[src/rtl/cube_root_if.sv]
// cube_root_if: clock-enable, start/done handshake and result bus of the cube-root unit
interface cube_root_if;
  logic        i_clkEn;
  logic        i_start;
  logic [23:0] i_x;
  logic        o_busy;
  logic        o_done;
  logic [7:0]  o_root;
  logic [23:0] o_remainder;
  modport master (output i_clkEn, i_start, i_x, input o_busy, o_done, o_root, o_remainder);
  modport slave  (input i_clkEn, i_start, i_x, output o_busy, o_done, o_root, o_remainder);
endinterface

[src/rtl/cube_root.sv]
// cube_root: bit-serial floor(cbrt(x)) of a 24-bit radicand, two enabled cycles per root bit.
// Define CUBE_ROOT_REMAINDER_EN to also produce x - root^3; otherwise o_remainder is 0.
module cube_root (
  input logic       i_clk,
  input logic       i_arstn,
  cube_root_if.slave bus
);
  typedef enum logic [1:0] {IDLE, SQ, CMP} state_t;
  state_t      state_q, state_d;
  logic [23:0] x_q, x_d;
  logic [7:0]  root_q, root_d, res_q, res_d;
  logic [2:0]  k_q, k_d;
  logic [15:0] sq_q, sq_d;
  logic        done_q, done_d;
  logic [7:0]  cand;
  logic [23:0] cube;
  logic        hit;
  assign cand = root_q | (8'd1 << k_q);
  assign cube = 24'(sq_q) * 24'(cand);
  assign hit  = cube <= x_q;
`ifdef CUBE_ROOT_REMAINDER_EN
  logic [23:0] rem_q, rem_d, acc_q, acc_d;
  // acc_q holds the cube of the last accepted candidate, which equals root_q^3
  always_comb begin
    rem_d = rem_q;
    acc_d = acc_q;
    if (state_q == IDLE && bus.i_start) acc_d = '0;
    if (state_q == CMP && hit) acc_d = cube;
    if (state_q == CMP && k_q == 3'd0) rem_d = x_q - (hit ? cube : acc_q);
  end
  always_ff @(posedge i_clk or negedge i_arstn)
    if (!i_arstn) begin
      rem_q <= '0;
      acc_q <= '0;
    end else if (bus.i_clkEn) begin
      rem_q <= rem_d;
      acc_q <= acc_d;
    end
  assign bus.o_remainder = rem_q;
`else
  assign bus.o_remainder = '0;
`endif
  always_comb begin
    state_d = state_q;
    x_d     = x_q;
    root_d  = root_q;
    res_d   = res_q;
    k_d     = k_q;
    sq_d    = sq_q;
    done_d  = 1'b0;
    case (state_q)
      IDLE: if (bus.i_start) begin
        x_d     = bus.i_x;
        root_d  = '0;
        k_d     = 3'd7;
        state_d = SQ;
      end
      SQ: begin
        sq_d    = 16'(cand) * 16'(cand);
        state_d = CMP;
      end
      CMP: begin
        root_d = hit ? cand : root_q;
        if (k_q != 3'd0) begin
          k_d     = k_q - 3'd1;
          state_d = SQ;
        end else begin
          res_d   = hit ? cand : root_q;
          done_d  = 1'b1;
          state_d = IDLE;
        end
      end
      default: state_d = IDLE;
    endcase
  end
  always_ff @(posedge i_clk or negedge i_arstn)
    if (!i_arstn) begin
      state_q <= IDLE;
      x_q     <= '0;
      root_q  <= '0;
      res_q   <= '0;
      k_q     <= '0;
      sq_q    <= '0;
      done_q  <= 1'b0;
    end else if (bus.i_clkEn) begin
      state_q <= state_d;
      x_q     <= x_d;
      root_q  <= root_d;
      res_q   <= res_d;
      k_q     <= k_d;
      sq_q    <= sq_d;
      done_q  <= done_d;
    end
  assign bus.o_busy = state_q != IDLE;
  assign bus.o_done = done_q;
  assign bus.o_root = res_q;
endmodule
[src/flat_wrapper.sv]
// flat-port wrapper written by rule: the top's interface ports become plain ports
module cube_root_flat 
  (i_clk, i_arstn, bus_i_clkEn, bus_i_start, bus_i_x, bus_o_busy, bus_o_done, bus_o_root, bus_o_remainder);
  cube_root_if bus_i ();
  input logic i_clk;
  input logic i_arstn;
  input wire logic [$bits(bus_i.i_clkEn)-1:0] bus_i_clkEn;
  input wire logic [$bits(bus_i.i_start)-1:0] bus_i_start;
  input wire logic [$bits(bus_i.i_x)-1:0] bus_i_x;
  output wire logic [$bits(bus_i.o_busy)-1:0] bus_o_busy;
  output wire logic [$bits(bus_i.o_done)-1:0] bus_o_done;
  output wire logic [$bits(bus_i.o_root)-1:0] bus_o_root;
  output wire logic [$bits(bus_i.o_remainder)-1:0] bus_o_remainder;
  assign bus_i.i_clkEn = bus_i_clkEn;
  assign bus_i.i_start = bus_i_start;
  assign bus_i.i_x = bus_i_x;
  assign bus_o_busy = bus_i.o_busy;
  assign bus_o_done = bus_i.o_done;
  assign bus_o_root = bus_i.o_root;
  assign bus_o_remainder = bus_i.o_remainder;
  cube_root u_core (.i_clk(i_clk), .i_arstn(i_arstn), .bus(bus_i));
endmodule
[config.mk]
export PLATFORM = asap7
export DESIGN_NAME = cube_root_flat
export DESIGN_NICKNAME = d
export VERILOG_FILES = /design/src/rtl/cube_root_if.sv /design/src/rtl/cube_root.sv /design/src/flat_wrapper.sv
export SDC_FILE = /design/constraint.sdc
export NUM_CORES = 1
export LEC_CHECK = 0
export BUFFER_PORTS_ARGS = -buffer_cell BUFx2_ASAP7_75t_R
export CORE_MARGIN = 1.5
export CORE_UTILIZATION = 45
export CORNER = TC
export DETAILED_ROUTE_END_ITERATION = 7
export HOLD_SLACK_MARGIN = 2.0
export RECOVER_POWER = 100
export SETUP_SLACK_MARGIN = 5.0
export SLEW_MARGIN = 20
export SYNTH_ARGS = -nofsm -noshare
export SYNTH_HDL_FRONTEND = slang
export SYNTH_SLANG_ARGS = --single-unit
[constraint.sdc]
# times in ps, capacitances in fF
create_clock -name i_clk -period 1170 [get_ports i_clk]
set_clock_uncertainty 10 [all_clocks]
set_input_delay 117 -clock i_clk [delete_from_list [all_inputs] [get_ports i_clk]]
set_output_delay 117 -clock i_clk [all_outputs]
set_load 1 [all_outputs]
==> results of run 1 <==
power by group through the flow:
stage	sequential (mW)	clock, mW	combinational, mW
2_1_floorplan	0.104	0	0.846
4_1_cts	0.127	0.0508	0.895
3_5_place_dp	0.128	0	0.892
5_1_grt	0.129	0.0530	0.935
6_report	0.126	0.0499	0.888
3_3_place_gp	0.128	0	0.889
kinds of logic after synthesis:
| logic type | count (synthesis) | share of synthesized area (%) |
|---|---|---|
| other | 2 | 0.0670 |
| AO/OA/AOI/OAI | 228 | 19.6 |
| XOR/XNOR | 82 | 10.1 |
| buffers and inverters | 266 | 11.0 |
| AND/OR/NAND/NOR | 354 | 24.3 |
| flip-flops | 61 | 17.7 |
| adder cells (fa/ha/maj) | 121 | 17.3 |
metrics by stage:
step           total power, mW  area [um2]  util (%)  cells  hold WS [ps]
4_1_cts                   1.07         137      48.0   1302          55.8
6_report                  1.06         137      48.0   1302          58.5
5_1_grt                   1.12         137      48.0   1302          53.5
3_5_place_dp              1.02         135      47.4   1286          60.4
3_3_place_gp              1.02         135      47.4   1286          60.4
2_1_floorplan            0.949         134         -   1197          61.7
layout make-up:
class	instances	area share [%]
well taps	124	2.64
tie cells	85	2.72
flip-flops and latches	61	16.9
repair buffers	42	2.27
multi-input cells	785	68.1
clock buffers	12	1.02
inverters	189	6.12
clock inverters	4	0.256
routing by layer:
layer / GRT usage (%) / share of wire (%)
M7: 0 / 0
M4: 1.48 / 6.4
M2: 18.5 / 38
M6: 0 / 0.15
M5: 1.37 / 1.7
M3: 17.9 / 53
synthesized netlist by cell type, types with 2 or more instances:
library cell,instances
MAJx2,29
XNOR2x2,57
OAI21x1,16
INVx1,185
AOI22x1,7
AO221x1,6
AO31x2,4
AO21x1,84
DFFASRHQNx1,61
AO22x1,4
OAI22x1,4
AO32x1,6
AND4x1,8
AOI21x1,9
AOI221x1,2
BUFx2,74
AND2x2,73
BUFx6f,2
AND5x1,3
OA211x2,29
OA31x2,4
NOR2x1,133
XOR2x2,25
OR3x1,30
OA21x2,42
OR2x2,36
FAx1,92
INVx2,2
NAND2x1,32
OR4x1,15
AND3x1,20
OA22x2,5
AO32x2,2
worst paths after layout:
check	slack [ps]	endpoint	startpoint
worst min-delay path	58	u_core.x_q[3]	bus_i_x[3]
worst max-delay path	88	u_core.root_q[4]	u_core.k_q[2]
min in group asynchronous	111	u_core.x_q[22]	i_arstn
max in group asynchronous	975	u_core.root_q[6]	i_arstn
worst min register to register	60	u_core.bus.o_done	u_core.bus.o_done
worst max register to register	88	u_core.root_q[4]	u_core.k_q[2]
worst reg2reg max path, stage delays in order (launching register included):
cell and delay [ps]:
DFFASRHQNx1 104, OR2x2 54, AND2x2 60, INVx1 70, AND2x2 43, FAx1 40, INVx1 18, FAx1 40
INVx1 20, FAx1 42, INVx1 19, FAx1 103, OA22x2 57, AND2x2 24, OAI21x1 13, OA211x2 34
NOR2x1 15, OA211x2 39, OR4x1 41, OA211x2 39, OA211x2 31, OR3x1 29, AO221x1 34, AOI22x1 41
AO32x2 44
state kept, by name, indices dropped and copies added (netlist names):
register / flops
u_core.bus.o_done: 1
u_core.root_q: 8
u_core.sq_q: 15
u_core.state_q: 2
u_core.k_q: 3
u_core.x_q: 24
u_core.bus.o_root: 8
==> impl_metrics.tcl, run 1 <==
set metrics [dict create \
    die_area_um2 401 \
    port_buffers 37 \
    cp_data_arrival_time_ps 1120 \
    hold_path_class "primary input to register" \
    cts_tree "done" \
    max_stage_delay_ps 104 \
    syn_area_um2 131 \
    drv_cap 0 \
    wl_m2_um 1020 \
    synth_cell_types 46 \
    fin_nets 1293 \
    insertion_delay_ps 65 \
    end_kind "register" \
    grt_first_pass_wirelength_um 4370 \
    postRouteAntennaNets 0 \
    die_x_um 20.0 \
    drive_gt1_share_pct 31.7 \
    cp_cell_sequence "OR2x2 > AND2x2 > INVx1 > AND2x2 > FAx1 > INVx1 > FAx1 > INVx1 > FAx1 > INVx1 > FAx1 > OA22x2 > AND2x2 > OAI21x1 > OA211x2 > NOR2x1 > OA211x2 > OR4x1 > OA211x2 > OA211x2 > OR3x1 > AO221x1 > AOI22x1 > AO32x2" \
    max_freq_mhz 924 \
    slowest_stage "DFFASRHQNx1" \
    ys_seq_area_share_pct 17.7 \
    tns_ps 0 \
    wirelength_um 2640 \
    grt_use_total_pct 8.16 \
    clkTransAtPathRegs_ps 26 \
    cts_sinks 61 \
    fp-row-count 62 \
    rsz0062_at_grt "no" \
    final_common_cell "INVx1" \
    place_congestion 0.564 \
    grt-ovfl-total 0 \
    p_leak_nw 112 \
    power_frac_clock_pct 4.7 \
    seqPwrFrac_pct 11.9 \
    vias 9144 \
    drc_errors 0 \
    seqCellArea_um2 23.1 \
    cts_resized 0 \
    fillers 1636 \
    cts.htree.levels 3 \
    cts_hold_buf 0 \
    ys_ff_latch 61 \
    combPwrFrac_pct 83.4 \
    multi_input_area_um2 93.1 \
    antenna_cells 0 \
    synthFlopType "DFFASRHQNx1" \
    ys_top_cells_by_area "DFFASRHQNx1 (18%), FAx1 (14%), NOR2x1 (8.9%)" \
    crit_type "register to register" \
    synth_top_area_share_pct 17.7 \
    intPower_uw 514 \
    initial_core_util_pct 45.9 \
    syn_inst 1114 \
    outcome "finished clean" \
    cp_top_family "compound AO/OA/AOI/OAI gates" \
    cts_root_buf "BUFx4" \
    cts_buffers 9 \
    pre_cts_ws_ps 90.6 \
    ir_worst_vdd_mv 2.20 \
    first_iter_violations 281 \
    worst_pin_slew_ps 298 \
    cp_max_fo 18 \
    dp_hpwl_um 2060 \
    layout_common_cells "INVx1 (185), NOR2x1 (133), FAx1 (92), AO21x1 (84), AND2x2 (73)" \
    rr_worst_depth 24 \
    setup_violations 0 \
    worstHoldPathCells 2 \
    dr_wl_m3_um 1410 \
    power.net_switching_uw 551 \
    swShare_pct 51.7 \
    final_hold_viol_count 0 \
    cp.depth 24 \
    grt_max_degree 62 \
    start_kind "register" \
    clock_path_buffers 2 \
    ioPinCount 62 \
    area_growth_pct 4.71 \
    powerDensity_mw_per_mm2 7790 \
    relSlewSlack_pct 6.92 \
    syn_area_per_cell_um2 0.117 \
    path_buf_inv 4 \
    avgRoutedWirePerCell_um 2.03 \
    cp_data_required_time_ps 1208 \
    grt_pass1_vias 8747 \
    die_h_um 20.0 \
    dr_wl_m4_um 168 \
    coreArea_um2 285 \
    synth_top_area_cell "DFFASRHQNx1" \
    avgViaCountPerCell 7.02 \
    firstDrtPassIters 4 \
    fin_ws_ps 88.3 \
    ys_async_sr_fraction_pct 100 \
    ys.warnings.count 1 \
    min_period_over_period_pct 92.5 \
    period_needed_ps 1082 \
    final-max-slew-violation-count 0 \
    cts_setup_buffers 0 \
]
No activity file was read; power rests on OpenSTA's default activity.
==> run 2: changes to the inputs <==
--- a/config.mk
+++ b/config.mk
@@ -6,7 +6,7 @@
 export NUM_CORES = 1
 export LEC_CHECK = 0
 export BUFFER_PORTS_ARGS = -buffer_cell BUFx2_ASAP7_75t_R
-export CORE_MARGIN = 1.5
+export CORE_MARGIN = 1
 export CORE_UTILIZATION = 45
 export CORNER = TC
 export DETAILED_ROUTE_END_ITERATION = 7
==> run 2 against run 1 <==
Effect of this change:
- clock-buffer cell count down 3
- clock power about the same
- core utilization up 0.39 points
- hold slack worse by 20 ps
- non-clock buffer count up 1
- global-route usage up 0.86 points
- fmax down 0.46%
- sequential power about the same
==> impl_metrics.tcl, run 2 (synthesized netlist as in run 1, its figures left out) <==
set metrics [dict create \
    outcome "finished clean" \
    fp-row-count 62 \
    cts_tree "done" \
    timing.critical_path.mode_cell "OA211x2" \
    slowest_stage "FAx1" \
    drc_errors 0 \
    cts_buffers 9 \
    path_buf_inv 4 \
    end_kind "register" \
    final_util_pct 48.4 \
    crit_type "register to register" \
    die_area_um2 362 \
    ioPinCount 62 \
    die_x_um 19.0 \
    final_common_cell "INVx1" \
    final_area_um2 137 \
    grt-ovfl-total 0 \
    max_freq_mhz 920 \
    crit_path_end "u_core.root_q[7]" \
    cp_max_fo 18 \
    avgRoutedWirePerCell_um 1.99 \
    startpoint "u_core.k_q[2]" \
    drv_cap 0 \
    cts_root_buf "BUFx4" \
    cp_cell_sequence "OR2x2 > AND2x2 > INVx1 > AND2x2 > FAx1 > INVx1 > FAx1 > INVx1 > FAx1 > INVx1 > FAx1 > OA22x2 > AND2x2 > OAI21x1 > OA211x2 > NOR2x1 > OA211x2 > OR4x1 > OA211x2 > OA211x2 > OR3x1 > AO221x1 > AOI22x1 > OA211x2" \
    avgViaCountPerCell 6.93 \
    wirelength_um 2590 \
    antenna_cells 0 \
    relSlewSlack_pct 12.1 \
    grt_max_degree 53 \
    placed_area_um2 135 \
    cts_sinks 61 \
    r2r-start "u_core.k_q[2]" \
    cp_data_arrival_time_ps 1126 \
    powerDensity_mw_per_mm2 7750 \
    area_growth_pct 5.24 \
    max_stage_delay_ps 106 \
    cp_top_family "compound AO/OA/AOI/OAI gates" \
    die_h_um 19.0 \
    hold_path_class "primary input to asynchronous set/reset pin" \
    cts.htree.levels 3 \
    firstDrtPassIters 4 \
    largestRegisters "u_core.x_q x24, u_core.sq_q x15" \
    insertion_delay_ps 67 \
    fin_nets 1294 \
    grt_pass1_vias 8559 \
    setup_violations 0 \
    tns_ps 0 \
    cts_setup_buffers 0 \
    start_kind "register" \
    postRouteAntennaNets 0 \
    coreArea_um2 284 \
    initial_core_util_pct 46.0 \
    cts_hold_buf 0 \
    drive_gt1_share_pct 31.8 \
    rr_endpoint "u_core.root_q[7]" \
    cts_resized 0 \
    grt_use_total_pct 9.02 \
    largest_register "u_core.x_q" \
    clkTransAtPathRegs_ps 29 \
    grt_first_pass_wirelength_um 4290 \
    r2r_slack_ps 83 \
    layout_common_cells "INVx1 (185), NOR2x1 (133), FAx1 (92), AO21x1 (84), AND2x2 (73)" \
    rr_worst_depth 24 \
    dp_hpwl_um 2050 \
    rsz0062_at_grt "no" \
    worst_pin_slew_ps 281 \
    final_hold_viol_count 0 \
    largest_reg_flops 24 \
    p_leak_nw 112 \
    cp.depth 24 \
    ir_worst_vdd_mv 2.58 \
    port_buffers 37 \
    min_period_over_period_pct 92.9 \
    final-max-slew-violation-count 0 \
    first_iter_violations 223 \
    fillers 1559 \
    clock_path_buffers 2 \
    fin_ws_ps 83.2 \
    cp_data_required_time_ps 1210 \
    vias 9034 \
    period_needed_ps 1087 \
    pre_cts_ws_ps 92.6 \
    place_congestion 0.566 \
]
==> run 2: cell count changes in the layout (fill, tap and decap cells not counted), sizes merged <==
cell and delta:
CKINVDC +3, BUF -2
==> run 2: how the worst min path moves through the flow <==
stage                              start              endpoint  cells after the start
CTS                              i_arstn        u_core.x_q[20]                      1
global route                     i_arstn        u_core.x_q[20]                      1
global placement    u_core.bus.o_root[6]  u_core.bus.o_root[6]                      2
floorplan           u_core.bus.o_root[1]  u_core.bus.o_root[1]                      2
finish                           i_arstn        u_core.x_q[20]                      1
detailed placement  u_core.bus.o_root[6]  u_core.bus.o_root[6]                      2
==> run 2: cell type report <==
| type | instances | area [um2] | area share [%] |
|---|---|---|---|
| tap | 124 | 3.62 | 2.63 |
| inverter | 189 | 8.37 | 6.09 |
| clock inverter | 7 | 1.44 | 1.05 |
| sequential | 61 | 23.1 | 16.8 |
| timing repair buffer | 43 | 3.18 | 2.31 |
| tie | 85 | 3.72 | 2.71 |
| multi-input combinational | 785 | 93.1 | 67.7 |
| clock buffer | 9 | 0.919 | 0.668 |
==> run 2: per-stage QoR <==
| stage | instances | power [mW] | hold slack, ps |
|---|---|---|---|
| 3_5_place_dp | 1287 | 1.02 | 60.6 |
| 4_1_cts | 1303 | 1.07 | 35.9 |
| 5_1_grt | 1303 | 1.12 | 35.0 |
| 2_1_floorplan | 1197 | 0.949 | 61.7 |
| 3_3_place_gp | 1287 | 1.02 | 60.8 |
| 6_report | 1303 | 1.06 | 38.4 |
==> run 2: where the power goes <==
part / leakage (nW) / total [mW] / switching, mW / internal, mW
Sequential: 9.95 / 0.126 / 0.0419 / 0.0842
Combinational: 100 / 0.889 / 0.482 / 0.406
Clock: 2.11 / 0.0502 / 0.0319 / 0.0183
Total: 112 / 1.06 / 0.556 / 0.509
==> run 2: per-layer routing <==
| metal | routed length (um) | GRT usage [%] | vias to the layer above |
|---|---|---|---|
| M1 | - | - | 3394 |
| M2 | 1000 | 20.7 | 5229 |
| M3 | 1380 | 19.5 | 358 |
| M4 | 162 | 1.77 | 53 |
| M5 | 43 | 1.63 | 0 |
| M6 | 0 | 0 | 0 |
| M7 | 0 | 0 | - |
==> run 3: changes to the inputs <==
--- a/config.mk
+++ b/config.mk
@@ -11,7 +11,7 @@
 export CORNER = TC
 export DETAILED_ROUTE_END_ITERATION = 7
 export HOLD_SLACK_MARGIN = 2.0
-export RECOVER_POWER = 100
+export RECOVER_POWER = 50
 export SETUP_SLACK_MARGIN = 5.0
 export SLEW_MARGIN = 20
 export SYNTH_ARGS = -nofsm -noshare
==> run 3 against run 2 <==
Effect of this change:
- total power barely moved
- sequential share of layout area barely moved
- hold slack is essentially flat
- non-clock buffer count is the same
- design area is essentially flat
- core utilization about the same
- die area unchanged
- fmax is essentially flat
- global-route usage did not move
- clock power is essentially flat
- critical path type unchanged
- largest power group unchanged
==> impl_metrics.tcl, run 3 (synthesized netlist as in run 1, its figures left out) <==
set metrics [dict create \
    outcome "finished clean" \
    largest_register "u_core.x_q" \
    port_buffers 37 \
    clock_path_buffers 2 \
    fp-row-count 62 \
    grt_max_degree 53 \
    die_area_um2 362 \
    placed_area_um2 135 \
    r2r-start "u_core.k_q[2]" \
    p_leak_nw 112 \
    period_needed_ps 1087 \
    final_common_cell "INVx1" \
    dp_hpwl_um 2050 \
    cp_data_required_time_ps 1210 \
    timing.critical_path.mode_cell "OA211x2" \
    startpoint "u_core.k_q[2]" \
    grt_use_total_pct 9.02 \
    setup_violations 0 \
    insertion_delay_ps 67 \
    hold_path_class "primary input to asynchronous set/reset pin" \
    drv_cap 0 \
    slowest_stage "FAx1" \
    first_iter_violations 218 \
    final-max-slew-violation-count 0 \
    ir_worst_vdd_mv 2.58 \
    max_stage_delay_ps 106 \
    largest_reg_flops 24 \
    tns_ps 0 \
    max_freq_mhz 920 \
    cp_cell_sequence "OR2x2 > AND2x2 > INVx1 > AND2x2 > FAx1 > INVx1 > FAx1 > INVx1 > FAx1 > INVx1 > FAx1 > OA22x2 > AND2x2 > OAI21x1 > OA211x2 > NOR2x1 > OA211x2 > OR4x1 > OA211x2 > OA211x2 > OR3x1 > AO221x1 > AOI22x1 > OA211x2" \
    fin_nets 1294 \
    area_growth_pct 5.25 \
    layout_common_cells "INVx1 (185), NOR2x1 (133), FAx1 (92), AO21x1 (84), AND2x2 (73)" \
    grt_first_pass_wirelength_um 4290 \
    cts_resized 0 \
    initial_core_util_pct 46.0 \
    coreArea_um2 284 \
    worst_pin_slew_ps 279 \
    avgRoutedWirePerCell_um 1.99 \
    grt-ovfl-total 0 \
    grt_pass1_vias 8559 \
    cts_root_buf "BUFx4" \
    antenna_cells 0 \
    cp_max_fo 18 \
    total_power_mw 1.07 \
    die_h_um 19.0 \
    cts.htree.levels 3 \
    cts_setup_buffers 0 \
    avgViaCountPerCell 6.88 \
    relSlewSlack_pct 13.0 \
    place_congestion 0.566 \
    largestRegisters "u_core.x_q x24, u_core.sq_q x15" \
    min_period_over_period_pct 92.9 \
    clkTransAtPathRegs_ps 29 \
    cts_hold_buf 0 \
    firstDrtPassIters 4 \
    end_kind "register" \
    powerDensity_mw_per_mm2 7750 \
    drc_errors 0 \
    rsz0062_at_grt "no" \
    final_area_um2 137 \
    wirelength_um 2590 \
    ioPinCount 62 \
    crit_type "register to register" \
    start_kind "register" \
    final_util_pct 48.4 \
    cp_data_arrival_time_ps 1127 \
    cts_buffers 9 \
    cts_tree "done" \
    hold_ws_ps 38.4 \
    final_hold_viol_count 0 \
    drive_gt1_share_pct 31.8 \
    postRouteAntennaNets 0 \
    vias 8971 \
    die_x_um 19.0 \
    cts_sinks 61 \
]
[run 3: cell count changes in the layout (fill, tap and decap cells not counted)]
cell and change:
BUFx2 -1, BUFx3 +1
[run 3: stage by stage]
stage	cells	worst slack [ps]
final	1303	83.0
after global placement	1287	106
after floorplan	1197	177
after detailed placement	1287	92.6
after global routing	1303	43.7
after CTS	1303	86.7
[run 3: layer usage]
layer	share of wire (%)	wire length [um]	GRT usage, %
M5	1.6	42	1.63
M4	6.1	158	1.77
M6	0	0	0
M2	39	1010	20.7
M7	0	0	0
M3	53	1390	19.5
[run 3: final timing paths]
check                                       end  slack, ps  depth (start not counted)
max reg2reg                    u_core.root_q[7]         83                         24
max                            u_core.root_q[7]         83                         24
max in group asynchronous        u_core.sq_q[8]        962                          2
min                              u_core.x_q[20]         38                          1
min in group i_clk                u_core.x_q[0]         56                          2
min reg2reg                u_core.bus.o_root[6]         60                          2
[run 3: area by class of cell]
type	instances	area (um2)
Inverter	189	8.37
Sequential cell	61	23.1
Clock buffer	9	0.919
Tap cell	124	3.62
Fill cell	1559	146
Timing Repair Buffer	43	3.19
Tie cell	85	3.72
Clock inverter	7	1.44
Multi-Input combinational cell	785	93.1
[run 3: power by group]
part / internal [mW] / switching [mW] / total, mW / leakage [nW]
logic: 0.407 / 0.482 / 0.889 / 100
registers: 0.0842 / 0.0420 / 0.126 / 9.95
clock network: 0.0183 / 0.0319 / 0.0502 / 2.11
total: 0.509 / 0.556 / 1.07 / 112
[run 3: worst max-delay path, delay by kind of cell, from the launching register on]
| kind | cells | cell delay [ps] |
|---|---|---|
| DFF | 1 | 105 |
| buffers and inverters | 4 | 126 |
| adders and majority gates | 4 | 228 |
| and+or+nand+nor | 7 | 263 |
| AOI/OAI and AO/OA | 9 | 330 |
